File: src/rtl/ikaopll_frame_mixer.sv
// ikaopll_frame_mixer
//   Collects the time-multiplexed MO (melody) and RO (rhythm) samples of the
//   IKAOPLL core over one sample frame. At each frame sync it latches the frame
//   sums. One enabled cycle later it presents a gain-weighted mono PCM word,
//   saturated to OUT_WIDTH bits.
//
// Ports
//   i_EMUCLK        master clock
//   i_IC_n          asynchronous active-low reset
//   i_phiM_PCEN_n   clock enable, active low; all state holds while high
//   i_FRAME_SYNC    frame boundary tick (one enabled cycle)
//   i_MO_SAMPLE     MO sample strobe
//   i_MO            signed 10-bit MO sample
//   i_RO_SAMPLE     RO sample strobe
//   i_RO            signed 10-bit RO sample
//   o_MO_ACC        latched MO frame sum (signed 14-bit)
//   o_RO_ACC        latched RO frame sum (signed 14-bit)
//   o_MO_CNT        MO strobes accepted in latched frame
//   o_RO_CNT        RO strobes accepted in latched frame
//   o_MIX           saturated mix word
//   o_MIX_VALID     o_MIX refreshed, high for one enabled cycle
//   o_CLIP          o_MIX was saturated (qualified by o_MIX_VALID)
//   o_OVERRUN       sticky: dropped strobe or sync while a mix was pending
//
// FSM states
//   state     | meaning
//   WAIT_SYNC | after reset; strobes ignored until the first sync arms the block
//   ACCUM     | accumulating the current frame
//   MIX       | mix of the latched frame computed this cycle; still accumulating

module ikaopll_frame_mixer #(
    parameter int MO_GAIN_SHIFT = 0,
    parameter int RO_GAIN_SHIFT = 1,
    parameter int OUT_WIDTH     = 16
) (
    input  logic                        i_EMUCLK,
    input  logic                        i_IC_n,
    input  logic                        i_phiM_PCEN_n,
    input  logic                        i_FRAME_SYNC,
    input  logic                        i_MO_SAMPLE,
    input  logic signed [9:0]           i_MO,
    input  logic                        i_RO_SAMPLE,
    input  logic signed [9:0]           i_RO,
    output logic signed [13:0]          o_MO_ACC,
    output logic signed [13:0]          o_RO_ACC,
    output logic [3:0]                  o_MO_CNT,
    output logic [3:0]                  o_RO_CNT,
    output logic signed [OUT_WIDTH-1:0] o_MIX,
    output logic                        o_MIX_VALID,
    output logic                        o_CLIP,
    output logic                        o_OVERRUN
);

    typedef enum logic [1:0] {
        WAIT_SYNC = 2'd0,
        ACCUM     = 2'd1,
        MIX       = 2'd2
    } state_t;

    localparam int SUM_W = 17;
    localparam logic signed [31:0] SAT_MAX = (32'sd1 <<< (OUT_WIDTH - 1)) - 32'sd1;
    localparam logic signed [31:0] SAT_MIN = -(32'sd1 <<< (OUT_WIDTH - 1));

    state_t state_q;
    state_t state_d;

    logic en;
    logic arm;
    logic latch;
    logic accum_en;
    logic mix_en;
    logic resync_err;

    logic signed [13:0] mo_run;
    logic signed [13:0] ro_run;
    logic [3:0]         mo_cnt_run;
    logic [3:0]         ro_cnt_run;
    logic signed [13:0] mo_ext;
    logic signed [13:0] ro_ext;
    logic               mo_drop;
    logic               ro_drop;

    logic signed [SUM_W-1:0]     mo_term;
    logic signed [SUM_W-1:0]     ro_term;
    logic signed [SUM_W-1:0]     mix_sum;
    logic signed [31:0]          sum_wide;
    logic signed [OUT_WIDTH-1:0] mix_sat;
    logic                        mix_clip;

    assign en     = ~i_phiM_PCEN_n;
    assign mo_ext = {{4{i_MO[9]}}, i_MO};
    assign ro_ext = {{4{i_RO[9]}}, i_RO};

    // A strobe on a sync cycle starts the new frame, so it can never overflow
    // the (just reloaded) count; only mid-frame strobes at 15 are dropped.
    assign mo_drop = accum_en & ~latch & i_MO_SAMPLE & (mo_cnt_run == 4'd15);
    assign ro_drop = accum_en & ~latch & i_RO_SAMPLE & (ro_cnt_run == 4'd15);

    always_ff @(posedge i_EMUCLK or negedge i_IC_n) begin
        if (!i_IC_n) begin
            state_q <= WAIT_SYNC;
        end else if (en) begin
            state_q <= state_d;
        end
    end

    always_comb begin
        state_d    = state_q;
        arm        = 1'b0;
        latch      = 1'b0;
        accum_en   = 1'b0;
        mix_en     = 1'b0;
        resync_err = 1'b0;
        case (state_q)
            WAIT_SYNC: begin
                if (i_FRAME_SYNC) begin
                    arm     = 1'b1;
                    state_d = ACCUM;
                end
            end
            ACCUM: begin
                accum_en = 1'b1;
                if (i_FRAME_SYNC) begin
                    latch   = 1'b1;
                    state_d = MIX;
                end
            end
            MIX: begin
                accum_en = 1'b1;
                mix_en   = 1'b1;
                if (i_FRAME_SYNC) begin
                    // Back-to-back sync: the pending mix is still produced,
                    // the new frame is latched and mixed next cycle.
                    latch      = 1'b1;
                    resync_err = 1'b1;
                end else begin
                    state_d = ACCUM;
                end
            end
            default: state_d = WAIT_SYNC;
        endcase
    end

    always_ff @(posedge i_EMUCLK or negedge i_IC_n) begin
        if (!i_IC_n) begin
            mo_run     <= '0;
            ro_run     <= '0;
            mo_cnt_run <= '0;
            ro_cnt_run <= '0;
        end else if (en) begin
            if (arm || latch) begin
                mo_run     <= i_MO_SAMPLE ? mo_ext : 14'sd0;
                ro_run     <= i_RO_SAMPLE ? ro_ext : 14'sd0;
                mo_cnt_run <= {3'd0, i_MO_SAMPLE};
                ro_cnt_run <= {3'd0, i_RO_SAMPLE};
            end else if (accum_en) begin
                if (i_MO_SAMPLE && (mo_cnt_run != 4'd15)) begin
                    mo_run     <= mo_run + mo_ext;
                    mo_cnt_run <= mo_cnt_run + 4'd1;
                end
                if (i_RO_SAMPLE && (ro_cnt_run != 4'd15)) begin
                    ro_run     <= ro_run + ro_ext;
                    ro_cnt_run <= ro_cnt_run + 4'd1;
                end
            end
        end
    end

    // Mix is formed from the latched sums, which are stable for the MIX cycle.
    assign mo_term  = {{3{o_MO_ACC[13]}}, o_MO_ACC} <<< MO_GAIN_SHIFT;
    assign ro_term  = {{3{o_RO_ACC[13]}}, o_RO_ACC} <<< RO_GAIN_SHIFT;
    assign mix_sum  = mo_term + ro_term;
    assign sum_wide = {{(32 - SUM_W){mix_sum[SUM_W-1]}}, mix_sum};

    always_comb begin
        mix_clip = 1'b0;
        mix_sat  = sum_wide[OUT_WIDTH-1:0];
        if (sum_wide > SAT_MAX) begin
            mix_sat  = SAT_MAX[OUT_WIDTH-1:0];
            mix_clip = 1'b1;
        end else if (sum_wide < SAT_MIN) begin
            mix_sat  = SAT_MIN[OUT_WIDTH-1:0];
            mix_clip = 1'b1;
        end
    end

    always_ff @(posedge i_EMUCLK or negedge i_IC_n) begin
        if (!i_IC_n) begin
            o_MO_ACC    <= '0;
            o_RO_ACC    <= '0;
            o_MO_CNT    <= '0;
            o_RO_CNT    <= '0;
            o_MIX       <= '0;
            o_MIX_VALID <= 1'b0;
            o_CLIP      <= 1'b0;
            o_OVERRUN   <= 1'b0;
        end else if (en) begin
            if (latch) begin
                o_MO_ACC <= mo_run;
                o_RO_ACC <= ro_run;
                o_MO_CNT <= mo_cnt_run;
                o_RO_CNT <= ro_cnt_run;
            end
            o_MIX_VALID <= mix_en;
            if (mix_en) begin
                o_MIX  <= mix_sat;
                o_CLIP <= mix_clip;
            end
            if (resync_err || mo_drop || ro_drop) begin
                o_OVERRUN <= 1'b1;
            end
        end
    end

endmodule

File: config.mk
export PLATFORM = asap7
export DESIGN_NAME = ikaopll_frame_mixer
export DESIGN_NICKNAME = d
export VERILOG_FILES = /design/src/rtl/ikaopll_frame_mixer.sv
export SDC_FILE = /design/constraint.sdc
export NUM_CORES = 1
export LEC_CHECK = 0
export ABC_AREA = 0
export BUFFER_PORTS_ARGS = -buffer_cell BUFx2_ASAP7_75t_R
export CORE_UTILIZATION = 45
export CORNER = TC
export CTS_CLUSTER_DIAMETER = 20
export CTS_CLUSTER_SIZE = 24
export DETAILED_ROUTE_END_ITERATION = 7
export GPL_TIMING_DRIVEN = 0
export PLACE_DENSITY = 0.65
export SETUP_SLACK_MARGIN = 5.0
export SYNTH_ARGS = -nofsm -noshare
export SYNTH_HDL_FRONTEND = slang
export SYNTH_SLANG_ARGS = --single-unit
File: constraint.sdc
# times in ps, capacitances in fF
create_clock -name i_EMUCLK -period 540 [get_ports i_EMUCLK]
set_clock_uncertainty 15 [all_clocks]
set_input_delay 54 -clock i_EMUCLK [delete_from_list [all_inputs] [get_ports i_EMUCLK]]
set_output_delay 54 -clock i_EMUCLK [all_outputs]
set_load 2 [all_outputs]
File: asap7_excerpts/config.mk
# Excerpt of asap7/config.mk
# The design's config.mk overrides what is set with ?=.
export DONT_USE_CELLS          = *x1p*_ASAP7* *xp*_ASAP7*
export DONT_USE_CELLS          += SDF* ICG*
export IO_PLACER_H             ?= M4
export IO_PLACER_V             ?= M5
export PLACE_DENSITY ?= 0.60
export MIN_ROUTING_LAYER       ?= M2
export MIN_CLK_ROUTING_LAYER   ?= M4
export MAX_ROUTING_LAYER       ?= M7
File: asap7_excerpts/tech.lef
# Excerpt of asap7/lef/asap7_tech_1x_201209.lef
LAYER M2
  TYPE ROUTING ;
  DIRECTION HORIZONTAL ;
  WIDTH 0.018 ;
  PITCH 0.045 0.036 ;
END M2
LAYER M3
  TYPE ROUTING ;
  DIRECTION VERTICAL ;
  PITCH 0.036 ;
  WIDTH 0.018 ;
END M3
LAYER M4
  TYPE ROUTING ;
  DIRECTION HORIZONTAL ;
  PITCH 0.048 ;
  WIDTH 0.024 ;
END M4
LAYER M5
  TYPE ROUTING ;
  DIRECTION VERTICAL ;
  PITCH 0.048 ;
  WIDTH 0.024 ;
END M5
LAYER M6
  TYPE ROUTING ;
  DIRECTION HORIZONTAL ;
  PITCH 0.064 ;
  WIDTH 0.032 ;
END M6
LAYER M7
  TYPE ROUTING ;
  DIRECTION VERTICAL ;
  PITCH 0.064 ;
  WIDTH 0.032 ;
  TYPE ROUTING ;
  DIRECTION VERTICAL ;
END M7
# Excerpt of asap7/lef/asap7sc7p5t_28_R_1x_220121a.lef
SITE asap7sc7p5t
  CLASS CORE ;
  SIZE 0.054 BY 0.270 ;
END asap7sc7p5t
File: asap7_excerpts/setRC.tcl
# Excerpt of asap7/setRC.tcl
# Resistance in kohm and capacitance in fF, per um of wire. Final timing uses extracted values instead.
set_layer_rc -layer M2 -resistance 4.62311E-02 -capacitance 1.84542E-01
set_layer_rc -layer M3 -resistance 3.63251E-02 -capacitance 1.53955E-01
set_layer_rc -layer M4 -resistance 2.03083E-02 -capacitance 1.89434E-01
set_layer_rc -layer M5 -resistance 1.93005E-02 -capacitance 1.71593E-01
set_layer_rc -layer M6 -resistance 1.18619E-02 -capacitance 1.76146E-01
set_layer_rc -layer M7 -resistance 1.25311E-02 -capacitance 1.47030E-01
set_wire_rc -signal -resistance 3.23151E-02 -capacitance 1.73323E-01
set_wire_rc -clock -resistance 5.13971E-02 -capacitance 1.44549E-01
File: asap7_excerpts/cells.lib
/* Excerpt of the cell library that the flow read, with its values unchanged. Cells: for some kinds
   of gate, the type with the most total area after synthesis (run 1). It also covers part of the
   worst setup path after layout (run 1). Delay tables are given for some arcs of that path. Where
   several tables fit an arc's edges, the slowest sets its delay; tables that set no delay on this
   path are left out. The other tables are samples, cut to their first index points. Units and
   nominal conditions, the same in each file, are given once. Everything else is left out. */
/* asap7/lib/NLDM/asap7sc7p5t_INVBUF_RVT_TT_nldm_220122.lib.gz */
library (asap7sc7p5t_INVBUF_RVT_TT_nldm_211120) {
  delay_model : table_lookup;
  capacitive_load_unit (1,ff);
  leakage_power_unit : "1pW";
  time_unit : "1ps";
  voltage_unit : "1V";
  nom_temperature : 25;
  nom_voltage : 0.7;
  operating_conditions (PVT_0P7V_25C) {
    process : 1;
    temperature : 25;
    voltage : 0.7;
  }
  cell (INVx1_ASAP7_75t_R) {
    area : 0.04374;
    leakage_power () {
      value : 51.1588;
    }
    pin (Y) {
      direction : output;
      function : "!A";
      max_capacitance : 46.08;
    }
    pin (A) {
      direction : input;
      capacitance : 0.619928;
      rise_capacitance : 0.619928;
      fall_capacitance : 0.619647;
    }
  }
}
/* asap7/lib/NLDM/asap7sc7p5t_OA_RVT_TT_nldm_211120.lib.gz */
library (asap7sc7p5t_OA_RVT_TT_nldm_211120) {
  power_lut_template (power_template_7x7_x1) {
    variable_1 : input_transition_time;
    variable_2 : total_output_net_capacitance;
  }
  cell (OA21x2_ASAP7_75t_R) {
    area : 0.10206;
    leakage_power () {
      value : 177.822;
    }
    pin (Y) {
      direction : output;
      function : "(A1 * B) + (A2 * B)";
      max_capacitance : 92.16;
      internal_power () {
        related_pin : "B";
        when : "(!A1 * A2)";
        rise_power (power_template_7x7_x1) {
          index_1 ("5, 10, 20");
          index_2 ("1.44, 2.88, 5.76");
          values ( \
            "0.171632, 0.179926, 0.188341", \
            "0.167973, 0.176017, 0.184647", \
            "0.163838, 0.167562, 0.176935" \
          );
        }
      }
    }
    pin (A1) {
      direction : input;
      capacitance : 0.554684;
      rise_capacitance : 0.547145;
      fall_capacitance : 0.554684;
    }
    pin (A2) {
      direction : input;
      capacitance : 0.584891;
      rise_capacitance : 0.583924;
      fall_capacitance : 0.584891;
    }
    pin (B) {
      direction : input;
      capacitance : 0.572654;
      rise_capacitance : 0.572654;
      fall_capacitance : 0.565111;
    }
  }
}
/* asap7/lib/NLDM/asap7sc7p5t_SEQ_RVT_TT_nldm_220123.lib */
library (asap7sc7p5t_SEQ_RVT_TT_nldm_220123) {
  lu_table_template (delay_template_7x7) {
    variable_1 : input_net_transition;
    variable_2 : total_output_net_capacitance;
  }
  power_lut_template (passive_power_template_7x1) {
    variable_1 : input_transition_time;
  }
  cell (DFFASRHQNx1_ASAP7_75t_R) {
    area : 0.37908;
    leakage_power () {
      value : 288.555;
    }
    pin (QN) {
      direction : output;
      function : "IQN";
      max_capacitance : 46.08;
      timing () {
        related_pin : "CLK";
        timing_sense : non_unate;
        timing_type : rising_edge;
        cell_fall (delay_template_7x7) {
          index_1 ("5, 10, 20, 40, 80, 160, 320");
          index_2 ("0.72, 1.44, 2.88, 5.76, 11.52, 23.04, 46.08");
          values ( \
            "52.3163, 58.133, 67.2161, 80.6453, 102.26, 141.037, 216.121", \
            "54.0278, 59.8579, 68.9454, 82.3745, 103.994, 142.767, 217.848", \
            "57.3852, 63.2169, 72.3062, 85.7377, 107.359, 146.133, 221.215", \
            "63.0432, 68.8819, 77.9739, 91.4094, 113.046, 151.79, 226.828", \
            "71.2421, 77.1001, 86.1947, 99.6339, 121.274, 160.028, 235.072", \
            "82.509, 88.3227, 97.4044, 110.844, 132.466, 171.227, 246.26", \
            "97.6352, 103.419, 112.47, 125.896, 147.549, 186.348, 261.403" \
          );
        }
      }
    }
    pin (CLK) {
      direction : input;
      capacitance : 0.462899;
      rise_capacitance : 0.462899;
      fall_capacitance : 0.461096;
      internal_power () {
        when : "(!D * !RESETN * !SETN * !QN)";
        rise_power (passive_power_template_7x1) {
          index_1 ("5, 10");
          values ( \
            "0.267014, 0.264108" \
          );
        }
      }
    }
    pin (D) {
      direction : input;
      capacitance : 0.561679;
      rise_capacitance : 0.561679;
      fall_capacitance : 0.558755;
    }
    pin (RESETN) {
      direction : input;
      capacitance : 0.73979;
      rise_capacitance : 0.73979;
      fall_capacitance : 0.737324;
    }
    pin (SETN) {
      direction : input;
      capacitance : 1.07945;
      rise_capacitance : 1.07724;
      fall_capacitance : 1.07945;
    }
    ff (IQN,IQNN) {
      clear : "!SETN";
      clocked_on : "CLK";
      next_state : "!D";
      preset : "!RESETN";
    }
  }
}
/* asap7/lib/NLDM/asap7sc7p5t_SIMPLE_RVT_TT_nldm_211120.lib.gz */
library (asap7sc7p5t_SIMPLE_RVT_TT_nldm_211120) {
  lu_table_template (delay_template_7x7_x1) {
    variable_1 : input_net_transition;
    variable_2 : total_output_net_capacitance;
  }
  cell (FAx1_ASAP7_75t_R) {
    area : 0.20412;
    pin (CON) {
      direction : output;
      function : "(!A * !B) + (!A * !CI) + (!B * !CI)";
      max_capacitance : 46.08;
      timing () {
        related_pin : "CI";
        timing_sense : negative_unate;
        timing_type : combinational;
        when : "(A * !B)";
        cell_fall (delay_template_7x7_x1) {
          index_1 ("5, 10, 20, 40, 80, 160, 320");
          index_2 ("0.72, 1.44, 2.88, 5.76, 11.52, 23.04, 46.08");
          values ( \
            "14.1164, 18.3907, 26.7797, 43.4338, 76.6163, 142.876, 275.386", \
            "15.781, 20.0678, 28.4641, 45.1133, 78.242, 144.532, 277.067", \
            "18.8853, 23.1991, 31.6901, 48.2413, 81.5051, 147.708, 280.161", \
            "24.4416, 29.6789, 38.1638, 54.9147, 88.1026, 154.165, 286.558", \
            "31.9266, 38.7484, 50.0536, 68.5818, 101.608, 168.002, 300.428", \
            "41.321, 50.6733, 65.5858, 90.7151, 128.481, 194.464, 326.891", \
            "53.2781, 65.7191, 86.0098, 119.375, 171.071, 249.173, 382.006" \
          );
        }
      }
    }
    pin (SN) {
      direction : output;
      function : "(A * B * !CI) + (A * !B * CI) + (!A * B * CI) + (!A * !B * !CI)";
      max_capacitance : 46.08;
    }
    pin (A) {
      direction : input;
      capacitance : 1.82696;
      rise_capacitance : 1.82329;
      fall_capacitance : 1.82696;
    }
    pin (B) {
      direction : input;
      capacitance : 1.99671;
      rise_capacitance : 1.99586;
      fall_capacitance : 1.99671;
    }
    pin (CI) {
      direction : input;
      capacitance : 1.49446;
      rise_capacitance : 1.4923;
      fall_capacitance : 1.49446;
    }
  }
  cell (NAND2x1_ASAP7_75t_R) {
    area : 0.08748;
    leakage_power () {
      value : 91.2355;
    }
    pin (Y) {
      direction : output;
      function : "(!A) + (!B)";
      max_capacitance : 46.08;
    }
    pin (A) {
      direction : input;
      capacitance : 0.990183;
      rise_capacitance : 0.990183;
      fall_capacitance : 0.953971;
    }
    pin (B) {
      direction : input;
      capacitance : 0.990331;
      rise_capacitance : 0.988843;
      fall_capacitance : 0.990331;
    }
  }
  cell (OR4x1_ASAP7_75t_R) {
    area : 0.10206;
    pin (Y) {
      direction : output;
      function : "(A) + (B) + (C) + (D)";
      max_capacitance : 46.08;
      timing () {
        related_pin : "B";
        timing_sense : positive_unate;
        timing_type : combinational;
        cell_fall (delay_template_7x7_x1) {
          index_1 ("5, 10, 20, 40, 80, 160, 320");
          index_2 ("0.72, 1.44, 2.88, 5.76, 11.52, 23.04, 46.08");
          values ( \
            "34.338, 38.4063, 45.0185, 56.0514, 75.7499, 113.464, 188.187", \
            "35.3552, 39.434, 46.0291, 57.0658, 76.7878, 114.492, 189.221", \
            "37.5363, 41.6042, 48.1986, 59.2439, 78.9521, 116.69, 191.4", \
            "42.1769, 46.2311, 52.866, 63.899, 83.5631, 121.275, 196.013", \
            "49.3899, 53.6617, 60.4896, 71.8317, 91.7006, 129.451, 204.191", \
            "60.6361, 65.0833, 72.185, 83.6649, 103.801, 142.077, 216.887", \
            "78.3083, 83.2131, 90.7215, 102.581, 122.955, 161.18, 236.412" \
          );
        }
      }
    }
    pin (A) {
      direction : input;
      capacitance : 0.596175;
      rise_capacitance : 0.596175;
      fall_capacitance : 0.592498;
    }
    pin (B) {
      direction : input;
      capacitance : 0.551855;
      rise_capacitance : 0.541074;
      fall_capacitance : 0.551855;
    }
    pin (C) {
      direction : input;
      capacitance : 0.547777;
      rise_capacitance : 0.537029;
      fall_capacitance : 0.547777;
    }
    pin (D) {
      direction : input;
      capacitance : 0.567232;
      rise_capacitance : 0.554792;
      fall_capacitance : 0.567232;
    }
  }
  cell (XNOR2x2_ASAP7_75t_R) {
    area : 0.16038;
    leakage_power () {
      value : 236.537;
    }
    pin (Y) {
      direction : output;
      function : "(A * B) + (!A * !B)";
      max_capacitance : 92.16;
    }
    pin (A) {
      direction : input;
      capacitance : 0.972655;
      rise_capacitance : 0.968393;
      fall_capacitance : 0.972655;
    }
    pin (B) {
      direction : input;
      capacitance : 0.940348;
      rise_capacitance : 0.940348;
      fall_capacitance : 0.83577;
    }
  }
}
## After elaboration in Yosys (flattened, before gate mapping)

Index checks and enable logic that the tools add are counted.

| storage, ports and cells | value |
|---|---|
| register bits after elaboration | 93 |
| output and inout port bits | 55 |
| logic and storage cells | 80 |

| operators by class | value |
|---|---|
| $add $sub $neg | 5 |
| order comparisons | 2 |
| equality and inequality tests | 9 |
| mux-type cells | 28 |
| bitwise logic cells | 7 |
| reductions and logical operators | 16 |

Operators with widths:

| operator | number |
|---|---|
| $mux 14 | 8 |
| $mux 16 | 2 |
| $add 14x10->14 | 2 |
| $mux 4 | 6 |
| $add 14x15->16 | 1 |
| $gt 16x16->1 const B | 1 |
| $lt 16x16->1 const B | 1 |
| $add 4x1->4 const B | 2 |
| $eq 4x4->1 const B | 2 |
| $mux 1 | 8 |
| $ne 4x4->1 const B | 2 |
| $mux 2 | 3 |
| $ne 2x2->1 const B | 3 |
| $pmux 2 s3 | 1 |
| $reduce_and 2->1 | 3 |
| $reduce_and 3->1 | 2 |
| $reduce_bool 2->1 | 3 |
| $and 1x1->1 | 5 |
| $reduce_and 4->1 | 1 |
| $logic_or 1x1->1 | 3 |
| $eq 2x1->1 const B | 1 |
| $eq 2x2->1 const B | 1 |
| $logic_and 1x1->1 | 2 |
| $logic_not 2->1 | 1 |
| other kinds (2) | 3 |

## Longest topological paths before layout

Gate-level depths: netlist (run 1).

| logic depth | value |
|---|---|
| depth after elaboration | 10 |
| gate-level depth with buffers | 11 |

## Worst setup path before layout (run 1)

No wires, ideal clock.

| timing path | value |
|---|---|
| path type | register to register |
| start point | reg o_MO_ACC[1] |
| end point | reg o_MIX[13] |
| setup time | 8.5 ps |
| arrival | 383.4 ps |
| setup slack | 133.1 ps |
| stages on the path, launching flop included | 11 |
| cell sequence | DFFASRHQNx1 > OR2x2 > INVx1 > FAx1 > MAJx2 > OA221x2 > OR3x1 > OA211x2 > OR3x1 > OR4x1 > OA211x2 |

| on the way | value |
|---|---|
| cells in the longest elaborated chain, start to end | 4 |
| elaborated cells on any way between the ends | 5 |
| those cells by class | add/sub (1); order compare (2); mux (2) |

RTL lines:

| item | line | RTL |
|---|---|---|
| start, declared | 44 | `output logic signed [13:0] o_MO_ACC,` |
| start signal, assigned | 199 | `o_MO_ACC <= mo_run;` |
| $add 14x15->16 * | 172 | `assign mix_sum = mo_term + ro_term;` |
| $lt 16x16->1 | 181 | `end else if (sum_wide < SAT_MIN) begin` |
| $mux 16 | 181 |  |
| $mux 16 * | 178 | `if (sum_wide > SAT_MAX) begin` |
| end signal, assigned | 206 | `o_MIX <= mix_sat;` |
| end, declared | 48 | `output logic signed [OUT_WIDTH-1:0] o_MIX,` |

Mark *: on every way between the ends. The rest lies on a longest branch, timed or not.
A chain may end at the register's enable or synchronous reset.

## Final worst setup path (run 1)

Same ends and word-level chain as after synthesis.

## The excerpt's cells in the synthesized netlist (run 1)

Cells by type:

| cell | number | area (µm²) |
|---|---|---|
| DFFASRHQNx1 | 92 | 34.875 |
| OA21x2 | 80 | 8.165 |
| NAND2x1 | 86 | 7.523 |
| XNOR2x2 | 38 | 6.094 |
| INVx1 | 113 | 4.943 |
| OR4x1 | 11 | 1.123 |
| FAx1 | 4 | 0.816 |
| other types (35) | 332 | 35.473 |
| all cells | 756 | 99.013 |

## Cell delays on the worst setup path of the routed design (run 1)

With extracted wires. A load is pins plus wire; the timer also models wire resistance, so a delay can differ from the table's value at that load.

| launch | value |
|---|---|
| path type | register to register |
| launch clock arrival | 66.6 ps |

Arcs:

| cell | timing arc | transitions | input wire delay (ps) | input transition (ps) | fanout | load (fF) | cell delay (ps) | arrival at the output (ps) |
|---|---|---|---|---|---|---|---|---|
| DFFASRHQNx1 | CLK to QN | rise to fall | 0.0 | 30.5 | 3 | 2.51 | 72.8 | 139.4 |
| OR2x2 | B to Y | fall to fall | 0.3 | 36.1 | 3 | 2.24 | 34.0 | 173.7 |
| INVx1 | A to Y | fall to rise | 0.1 | 14.6 | 1 | 1.53 | 13.6 | 187.4 |
| FAx1 | CI to CON | rise to fall | 0.1 | 17.4 | 2 | 1.90 | 25.1 | 212.5 |
| MAJx2 | C to Y | fall to fall | 0.1 | 39.9 | 2 | 1.72 | 37.4 | 250.1 |
| OA221x2 | B2 to Y | fall to fall | 0.2 | 14.0 | 1 | 0.64 | 32.2 | 282.5 |
| OR3x1 | B to Y | fall to fall | 0.0 | 11.4 | 2 | 1.55 | 32.9 | 315.4 |
| OA211x2 | C to Y | fall to fall | 0.2 | 17.8 | 2 | 1.36 | 41.1 | 356.7 |
| OR3x1 | B to Y | fall to fall | 0.1 | 15.0 | 4 | 3.61 | 41.7 | 398.5 |
| OR4x1 | B to Y | fall to fall | 0.4 | 32.3 | 1 | 0.54 | 39.4 | 438.3 |
| OA211x2 | B to Y | fall to fall | 0.0 | 12.7 | 1 | 0.61 | 35.4 | 473.7 |

| at the end point | value |
|---|---|
| arrival | 473.8 ps |
| required time | 587.8 ps |
| setup slack | 114.0 ps |

==> results of run 1 <==
## routing by layer
metal	global-route usage, %	routed length [um]	vias up
M1	-	-	2820
M2	21.3	851	4119
M3	18.4	1040	313
M4	2.01	148	53
M5	2.02	51	0
M6	0	0	0
M7	0	0	-
## cells in the mapped netlist
library cell	n	area, um^2
AO31x2	1	0.233
BUFx6f	1	0.146
AO21x1	33	2.89
OA221x2	1	0.233
BUFx3	3	0.262
OAI21x1	17	1.98
AO22x1	9	1.18
AO221x1	8	1.17
INVx1	113	4.94
AOI21x1	7	0.816
OR4x1	11	1.12
AO32x1	7	0.816
TIEHIx1	1	0.0437
BUFx2	39	2.84
OA21x2	80	8.16
MAJx2	19	2.49
OA222x2	2	0.350
AND4x1	11	1.12
DFFASRHQNx1	92	34.9
AOI22x1	5	0.729
NOR3x1	7	1.12
OA211x2	15	1.75
AND3x1	33	2.89
NAND3x1	1	0.160
XNOR2x1	2	0.350
OR2x2	17	1.49
AO221x2	1	0.160
AOI211x1	1	0.175
OA22x2	3	0.437
FAx1	4	0.816
OA31x2	2	0.437
OR4x2	1	0.117
AO222x2	5	0.875
XOR2x2	12	1.92
NOR2x1	17	1.49
NAND2x1	86	7.52
AND5x1	3	0.350
AND2x2	27	2.36
XNOR2x2	38	6.09
TIELOx1	1	0.0437
AO211x2	2	0.467
OR3x1	18	1.57
## through the flow
stage / hold WS, ps / std cells / area [um^2] / total power [mW]
2_1_floorplan: 17.8 / 847 / 103 / 1.30
3_3_place_gp: 50.0 / 1030 / 112 / 1.46
3_5_place_dp: 50.6 / 1032 / 112 / 1.47
4_1_cts: 0.428 / 1060 / 115 / 1.58
5_1_grt: 0.682 / 1062 / 115 / 1.64
6_report: 2.70 / 1062 / 115 / 1.57
## where the power goes
group	leakage (nW)	switching, mW	internal, mW
Combinational	59.0	0.469	0.531
Clock	1.85	0.0759	0.0386
Sequential	16.7	0.109	0.351
## sequential cells by signal, indices dropped and copies added, names as in the netlist, 2 cells and up
name        cells
o_MIX          16
mo_run         14
o_MO_ACC       14
o_RO_ACC       14
ro_run         14
mo_cnt_run      4
o_MO_CNT        4
o_RO_CNT        4
ro_cnt_run      4
state_q         2
## final timing paths
kind / to / start / cells past startpoint
worst min register to register: ro_cnt_run[3] / ro_cnt_run[3] / 1
min in group asynchronous: o_MIX[15] / i_IC_n / 4
max in group asynchronous: ro_cnt_run[2] / i_IC_n / 4
worst min-delay path: state_q[0] / i_FRAME_SYNC / 3
worst max-delay path: o_MIX[13] / o_MO_ACC[1] / 10
worst max register to register: o_MIX[13] / o_MO_ACC[1] / 10
## worst max-delay path: stages (launching register included)
cell         delay (ps)
DFFASRHQNx1          73
OR2x2                34
INVx1                14
FAx1                 25
MAJx2                37
OA221x2              32
OR3x1                33
OA211x2              41
OR3x1                42
OR4x1                39
OA211x2              35
## kinds of logic (layout without fill, tap and decap cells)
logic type      count (synthesis)  count (layout)  share of synthesized area (%)
simple gates                  232             232                           21.5
flops                          92              92                           35.2
xor+xnor                       52              52                           8.45
fa+ha+maj                      23              23                           3.34
buf+inv                       156             263                           8.28
compound gates                199             199                           23.1
other cells                     2              93                         0.0884
## placed cells by master (no fill, tap or decap), types with 19 or more instances in the layout
| master | netlist | routed |
|---|---|---|
| AND3x1 | 33 | 33 |
| BUFx2 | 39 | 128 |
| AO21x1 | 33 | 33 |
| XNOR2x2 | 38 | 38 |
| NAND2x1 | 86 | 86 |
| TIEHIx1 | 1 | 92 |
| INVx1 | 113 | 113 |
| OA21x2 | 80 | 80 |
| MAJx2 | 19 | 19 |
| DFFASRHQNx1 | 92 | 92 |
| AND2x2 | 27 | 27 |
## what timing repair did
item	CTS	global route
hold buffers	12	2
endpoints found under the setup margin	0	0
endpoints found under the hold margin	32	2
## area by class of cell
type                            instances  area [um^2]  share of cell area, %
Buffer                                 43         3.25                   2.82
Clock buffer                           10        0.991                  0.861
Clock inverter                          6        0.787                  0.684
Inverter                              113         4.94                   4.29
Multi-Input combinational cell        506         55.9                   48.5
Sequential cell                        92         34.9                   30.3
Tap cell                              108         3.15                   2.73
Tie cell                               93         4.07                   3.53
Timing Repair Buffer                   91         7.26                   6.30
==> impl_results.md, run 1 <==
* Syn_area_per_cell at 0.131 um^2
* DRT antenna net count at 0
* Syn Inst Count at 756
* Minimum clock period at 426 ps
* DR pass1 iterations at 4
* Crit path kind: reg -> reg
* Initial core utilization at 45.9%
* PortBufs at 75
* Die Span X at 16.8 um
* Post-cts resize count at 0
* Fmax at 2350 MHz
* Clock Root Buffer: BUFx4
* Min-delay worst type: in -> reg
* Site Rows at 54
* Largest net degree at the start of global routing at 42
* Die height at 16.8 um
* Final TNS setup at 0 ps
* Total Routing Usage GR at 8.98%
* Total of fill cells in the finished design at 1,220
* Outcome: completed
* Worst skew pair latency at 67 ps
* FF+latch count, synth at 92
* Clk pin slew, worst setup/hold paths at 31 ps
* Max Buffers Root-to-Sink at 2
* Final Hold Fails at 0
* Leak Pwr at 77.6 nW
* DRT iter0 DRCs at 127
* # DRC at 0
* Share of cells above drive strength 1 at 39.4%
* Die area at 283 um^2
* Worst slack, placed at 117 ps
* Max-slew violations at 0
* Sequential fraction of the synthesis area at 35.2%
* Number of global-route vias before repair at 6,635
* Final wirelength at 2090 um
* Final setup viols at 0
* Setup slack, reg-to-reg at 114 ps
* Htree depth at 3
* Max Cap Viol at 0
* Core ar. at 216 um^2
* DR WL/cell at 1.97 um
* Max rail drop VDD at 3.63 mV
* Clk sinks at 92
* GRT Residual Overflow at 0
* Crit path arrival time at 474 ps
* CTS Buf Count at 9
* Startpoint Class: flip-flop
* I/O pin count at 81
* Slew margin rel. at 67.2%
* Req. time, crit path at 588 ps
* First-pass GRT wire length at 3260 um
* Antenna cells at 0
* Fin worst setup slack at 114 ps
* Layout Utilization at 53.4%
* Vias per cell at 6.88
* Area growth syn-to-layout at 16.3%
* RSZ-0062 raised after global routing: no
* Nets at 979
* CP Capture Type: flip-flop
* Slew @ Worst Pin at 105 ps
* Vias at 7,305
* Crit share post-route at 78.9%
* Netlist Area Pre-Place at 99.0 um^2
* HPWL Detailed at 1670 um
* CTS tree: done
* PD cells at 13,700 mW/mm^2
* GPL Wtd Cong at 0.547
* Postcts setup bufs at 0
* Crit-path max FO at 4
* Ys Warns at 1
* Synth cell types at 42
Note: power is estimated with default switching activity, not from simulation.
==> run 2: changes to the inputs <==
--- a/config.mk
+++ b/config.mk
@@ -13,7 +13,7 @@
 export CTS_CLUSTER_SIZE = 24
 export DETAILED_ROUTE_END_ITERATION = 7
 export GPL_TIMING_DRIVEN = 0
-export PLACE_DENSITY = 0.65
+export PLACE_DENSITY = 0.68
 export SETUP_SLACK_MARGIN = 5.0
 export SYNTH_ARGS = -nofsm -noshare
 export SYNTH_HDL_FRONTEND = slang
==> constraint.sdc (replaced) <==
# times in ps, capacitances in fF
create_clock -name i_EMUCLK -period 390 [get_ports i_EMUCLK]
set_clock_uncertainty 15 [all_clocks]
set_input_delay 39 -clock i_EMUCLK [delete_from_list [all_inputs] [get_ports i_EMUCLK]]
set_output_delay 39 -clock i_EMUCLK [all_outputs]
set_load 2 [all_outputs]
==> run 2 against run 1 <==
Against the previous run:
- the run now ends with negative setup slack unresolved
- sequential power up 35%
- critical path depth increased by 1
- via count up 2.3%
- design area increased by 3.4%
- utilization up 1.8 points
- total power up 44%
- worst setup slack lost 130 ps
- clock power increased by 57%
==> impl_results.md, run 2 (synthesis results as in run 1) <==
* Vias per cell at 6.78
* Number of global-route vias before repair at 6,849
* Total Routing Usage GR at 9.22%
* DRT antenna net count at 0
* Vias at 7,473
* Commonest non-fill, non-tap cells in the layout: BUFx2 (145), INVx1 (111), DFFASRHQNx1 (92), TIEHIx1 (92), NAND2x1 (86)
* HPWL Detailed at 1640 um
* Max-slew violations at 0
* Layout Utilization at 55.2%
* Largest Register: o_MIX
* WL M4 at 191 um
* Antenna cells at 0
* CP Capture Type: flip-flop
* # DRC at 0
* RSZ-0062 raised after global routing: yes
* Nets at 1,019
* Core ar. at 216 um^2
* Clk pin slew, worst setup/hold paths at 35 ps
* I/O pin count at 81
* Crit share post-route at 105%
* Commonest non-fill, non-tap cell in the layout: BUFx2
* Area growth syn-to-layout at 20.2%
* Worst skew pair latency at 70 ps
* Largest net degree at the start of global routing at 41
* Site Rows at 54
* PD cells at 19,100 mW/mm^2
* Req. time, crit path at 428 ps
* Final wirelength at 2140 um
* Max Buffers Root-to-Sink at 2
* Fin worst setup slack at -20.8 ps
* GPL Wtd Cong at 0.601
* DR WL/cell at 1.94 um
* Post-cts resize count at 0
* Max rail drop VDD at 5.67 mV
* Max Cap Viol at 0
* CP cell instances: XOR2x2, NAND2x1, OA21x2, OA31x2, OA21x2, MAJx2, MAJx2, INVx2, FAx1, NAND2x1, OA21x2
* Die area at 283 um^2
* Share of cells above drive strength 1 at 42.1%
* Violated checks: negative setup slack
* Total of fill cells in the finished design at 1,258
* Initial core utilization at 45.9%
* Die Span X at 16.8 um
* Min-delay worst type: in -> reg
* Final Hold Fails at 0
* Cell mode on critical path: OA21x2
* Total Power at 2.27 mW
* Clk sinks at 92
* Clock Root Buffer: BUFx4
* Htree depth at 3
* Max incr delay on CP at 79 ps
* First-pass GRT wire length at 3340 um
* Final setup viols at 3
* Leak Pwr at 81.7 nW
* M2 wire length at 816 um
* Crit path kind: reg -> reg
* Startpoint Class: flip-flop
* CTS Buf Count at 9
* Minimum clock period at 411 ps
* Slowest CP cell: DFFASRHQNx1
* Outcome: finished with violations
* CTS tree: done
* Max reg flops at 16
* DRT iter0 DRCs at 186
* Crit path arrival time at 449 ps
* GRT Residual Overflow at 0
* Slew @ Worst Pin at 88.9 ps
* Crit-path max FO at 4
* DR pass1 iterations at 4
* PortBufs at 75
* WP buf/inv at 1
* CP delay by family, top: adder cells
* Die height at 16.8 um
* Slew margin rel. at 72.2%
* Fmax at 2430 MHz
* Routed length on M3 at 1060 um
* Setup slack, reg-to-reg at -21 ps
[run 2: layer usage]
metal	GRT usage, %	part of all wire [%]	vias to the layer above
M1	-	-	2899
M5	2.54	3.1	0
M4	2.04	8.9	63
M3	19.3	50	384
M7	0	0	-
M6	0	0	0
M2	21.0	38	4127
[run 2: timing repair]
| action | 4_1_cts | 5_1_grt |
|---|---|---|
| hold buffers | 32 | 0 |
| setup endpoints to repair | 7 | 6 |
| pin swaps | 7 | 6 |
| setup buffers | 16 | 6 |
| hold endpoints to repair | 113 | 0 |
[run 2: worst register-to-register path: cells and delay by family (launching register included)]
kind / cells / stage delay, ps
DFF: 1 / 79
buffers and inverters: 1 / 9
and+or+nand+nor: 2 / 31
xor gates and xnor gates: 1 / 46
adders and majority gates: 3 / 108
AOI/OAI and AO/OA: 4 / 106
[run 2: stage by stage]
step	setup WS, ps	cell area [um^2]	TNS, ps	hold slack (ps)	cells
after floorplan	-2.49	103	-4.80	2.84	847
after global placement	-21.8	112	-58.7	49.2	1030
after detailed placement	-26.3	112	-66.0	29.5	1032
after CTS	-20.9	119	-39.6	0.656	1096
after global routing	-34.2	119	-70.9	-0.0187	1102
final	-20.8	119	-44.8	3.05	1102
[run 2: power by group]
part           leakage, nW  internal [mW]  total [mW]  switching (mW)
logic                 62.7          0.789        1.47           0.680
clock network         2.29         0.0573       0.180           0.123
registers             16.7          0.486       0.624           0.138
total                 81.7           1.33        2.27           0.941
[run 2: final cells by class]
class / instances / area [um^2] / share of cell area, %
Multi-Input combinational cell: 506 / 55.9 / 46.9
Sequential cell: 92 / 34.9 / 29.3
Timing Repair Buffer: 131 / 10.5 / 8.82
Inverter: 113 / 4.97 / 4.18
Tie cell: 93 / 4.07 / 3.42
Buffer: 43 / 3.25 / 2.73
Tap cell: 108 / 3.15 / 2.65
Clock inverter: 7 / 1.46 / 1.22
Clock buffer: 9 / 0.919 / 0.772
[run 2: worst paths after layout]
check                               from             to  depth (start not counted)
min in group asynchronous         i_IC_n      ro_run[5]                          5
setup reg to reg             o_MO_ACC[6]      o_MIX[14]                         11
max in group asynchronous         i_IC_n    o_RO_CNT[0]                          5
setup / recovery             o_MO_ACC[6]      o_MIX[14]                         11
hold reg to reg            ro_cnt_run[3]  ro_cnt_run[3]                          1
hold / removal               i_MO_SAMPLE     mo_run[11]                          4
==> run 3: changes to the inputs <==
--- a/config.mk
+++ b/config.mk
@@ -7,6 +7,7 @@
 export LEC_CHECK = 0
 export ABC_AREA = 0
 export BUFFER_PORTS_ARGS = -buffer_cell BUFx2_ASAP7_75t_R
+export CORE_MARGIN = 1.2
 export CORE_UTILIZATION = 45
 export CORNER = TC
 export CTS_CLUSTER_DIAMETER = 20
@@ -14,6 +15,7 @@
 export DETAILED_ROUTE_END_ITERATION = 7
 export GPL_TIMING_DRIVEN = 0
 export PLACE_DENSITY = 0.68
+export RECOVER_POWER = 100
 export SETUP_SLACK_MARGIN = 5.0
 export SYNTH_ARGS = -nofsm -noshare
 export SYNTH_HDL_FRONTEND = slang
--- a/constraint.sdc
+++ b/constraint.sdc
@@ -3,4 +3,4 @@
 set_clock_uncertainty 15 [all_clocks]
 set_input_delay 39 -clock i_EMUCLK [delete_from_list [all_inputs] [get_ports i_EMUCLK]]
 set_output_delay 39 -clock i_EMUCLK [all_outputs]
-set_load 2 [all_outputs]
+set_load 0.5 [all_outputs]
==> run 3 against run 2 <==
Against the previous run:
- the flow still finishes with violations (negative setup slack)
- critical path depth did not move
- count of clock-buffer cells in the layout did not move
- via count rose by 0.78%
- routed wire length rose by 0.84%
- global-route usage fell by 0.44 points
- design area fell by 0.54%
- sequential power barely moved
- utilization fell by 0.096 points
==> impl_results.md, run 3 (synthesis results as in run 1) <==
* Outcome: finished with violations
* Violated checks: negative setup slack
* Initial core utilization at 46.1%
* Core ar. at 215 um^2
* Share of cells above drive strength 1 at 42.3%
* Clk pin slew, worst setup/hold paths at 32 ps
* Slew @ Worst Pin at 188 ps
* Leak Pwr at 80.6 nW
* CTS Buf Count at 9
* Fin worst setup slack at -13.2 ps
* Antenna cells at 0
* Crit share post-route at 103%
* PD cells at 18,700 mW/mm^2
* Final setup viols at 3
* DRT antenna net count at 0
* Multi-input logic area at 55.9 um^2
* Startpoint Class: flip-flop
* Crit-path max FO at 5
* Slew margin rel. at 41.3%
* Total Routing Usage GR at 8.78%
* DR WL/cell at 1.95 um
* First-pass GRT wire length at 3360 um
* FF/Latch Area at 34.9 um^2
* Largest Register: o_MIX
* Reg2Reg Depth at 11
* Number of global-route vias before repair at 6,605
* Min-delay worst type: in -> reg
* Site Rows at 54
* Cell mode on critical path: OA21x2
* WHS at 3.31 ps
* Minimum clock period at 403 ps
* CTS tree: done
* Worst slack, placed at -21.8 ps
* Largest net degree at the start of global routing at 40
* Die height at 17.2 um
* Max rail drop VDD at 5.46 mV
* Die area at 297 um^2
* Crit path arrival time at 439 ps
* Htree depth at 3
* RSZ-0062 raised after global routing: yes
* Die Span X at 17.2 um
* Area growth syn-to-layout at 19.6%
* Final wirelength at 2160 um
* CP cell instances: XOR2x2, NAND2x1, OA21x2, OA31x2, OA21x2, MAJx2, MAJx2, INVx2, FAx1, NAND2x1, OA21x2
* Nets at 1,023
* Max incr delay on CP at 78 ps
* Commonest non-fill, non-tap cell in the layout: BUFx2
* GRT Residual Overflow at 0
* Total Power at 2.22 mW
* DRT iter0 DRCs at 218
* CP Capture Type: flip-flop
* Total of fill cells in the finished design at 1,228
* Max Cap Viol at 0
* Max reg flops at 16
* Vias at 7,531
* Worst skew pair latency at 69 ps
* HPWL Detailed at 1640 um
* Max-slew violations at 0
* Hold Path Stages at 3
* DP Cell Count at 1,032
* Final Hold Fails at 0
* Clk sinks at 92
* Commonest non-fill, non-tap cells in the layout: BUFx2 (158), INVx1 (111), DFFASRHQNx1 (92), TIEHIx1 (92), NAND2x1 (86)
* Clock Root Buffer: BUFx4
* Max Buffers Root-to-Sink at 2
* Vias per cell at 6.81
* Req. time, crit path at 426 ps
* Crit path kind: reg -> reg
* Slowest CP cell: DFFASRHQNx1
* DR pass1 iterations at 4
* I/O pin count at 81
* Non-Filler Instances at 1,106
* GPL Wtd Cong at 0.598
* PortBufs at 75
* Fmax at 2480 MHz
* # DRC at 0
==> run 3: worst paths after layout <==
kind	start	to	slack, ps
max in group asynchronous	i_IC_n	ro_run[4]	157
worst max register to register	o_RO_ACC[5]	o_MIX[14]	-13
worst min register to register	o_MIX[15]	o_MIX[15]	53
worst min-delay path	i_RO[2]	ro_run[2]	3
worst max-delay path	o_RO_ACC[5]	o_MIX[14]	-13
min in group asynchronous	i_IC_n	o_MIX[1]	18
==> run 3: critical path, delay by kind of cell (launching register included) <==
family / cells / cell delay [ps]
simple gates: 2 / 29
compound gates: 4 / 105
fa+ha+maj: 3 / 104
flops: 1 / 78
xor+xnor: 1 / 45
buf+inv: 1 / 9
==> run 3: routing by layer <==
metal | global-route usage [%] | up-vias | wire (um)
M6 | 0 | 0 | 0
M3 | 18.0 | 400 | 1080
M2 | 20.7 | 4165 | 855
M4 | 1.67 | 57 | 165
M7 | 0 | - | 0
M5 | 2.35 | 0 | 57
M1 | - | 2909 | -
==> run 3: final cells by class <==
type / count / area share [%]
Tie cell: 93 / 3.44
Tap cell: 108 / 2.66
Clock buffer: 9 / 0.776
Buffer: 43 / 2.75
Multi-Input combinational cell: 506 / 47.2
Clock inverter: 7 / 0.997
Sequential cell: 92 / 29.5
Timing Repair Buffer: 135 / 8.56
Inverter: 113 / 4.20
==> run 3: power breakdown <==
group,leakage (nW),internal (mW),switching [mW],total [mW]
Clock,2.12,0.0549,0.116,0.171
Combinational,61.8,0.788,0.634,1.42
Sequential,16.7,0.486,0.137,0.624
Total,80.6,1.33,0.888,2.22
==> run 3: timing repair <==
item | in CTS | in global routing
endpoints found under the hold margin | 75 | 1
setup buffers | 16 | 9
resized for setup | 0 | 0
setup endpoints to repair | 7 | 6
pin swaps | 7 | 9
hold buffers | 32 | 1
==> run 3: stage by stage <==
step	instance area (um^2)	TNS (ps)	utilization, %
floorplan	103	-3.13	-
global placement	112	-53.6	51.9
detailed placement	113	-55.7	52.4
CTS	118	-28.6	55.1
global route	118	-67.7	55.1
finish	118	-30.7	55.1
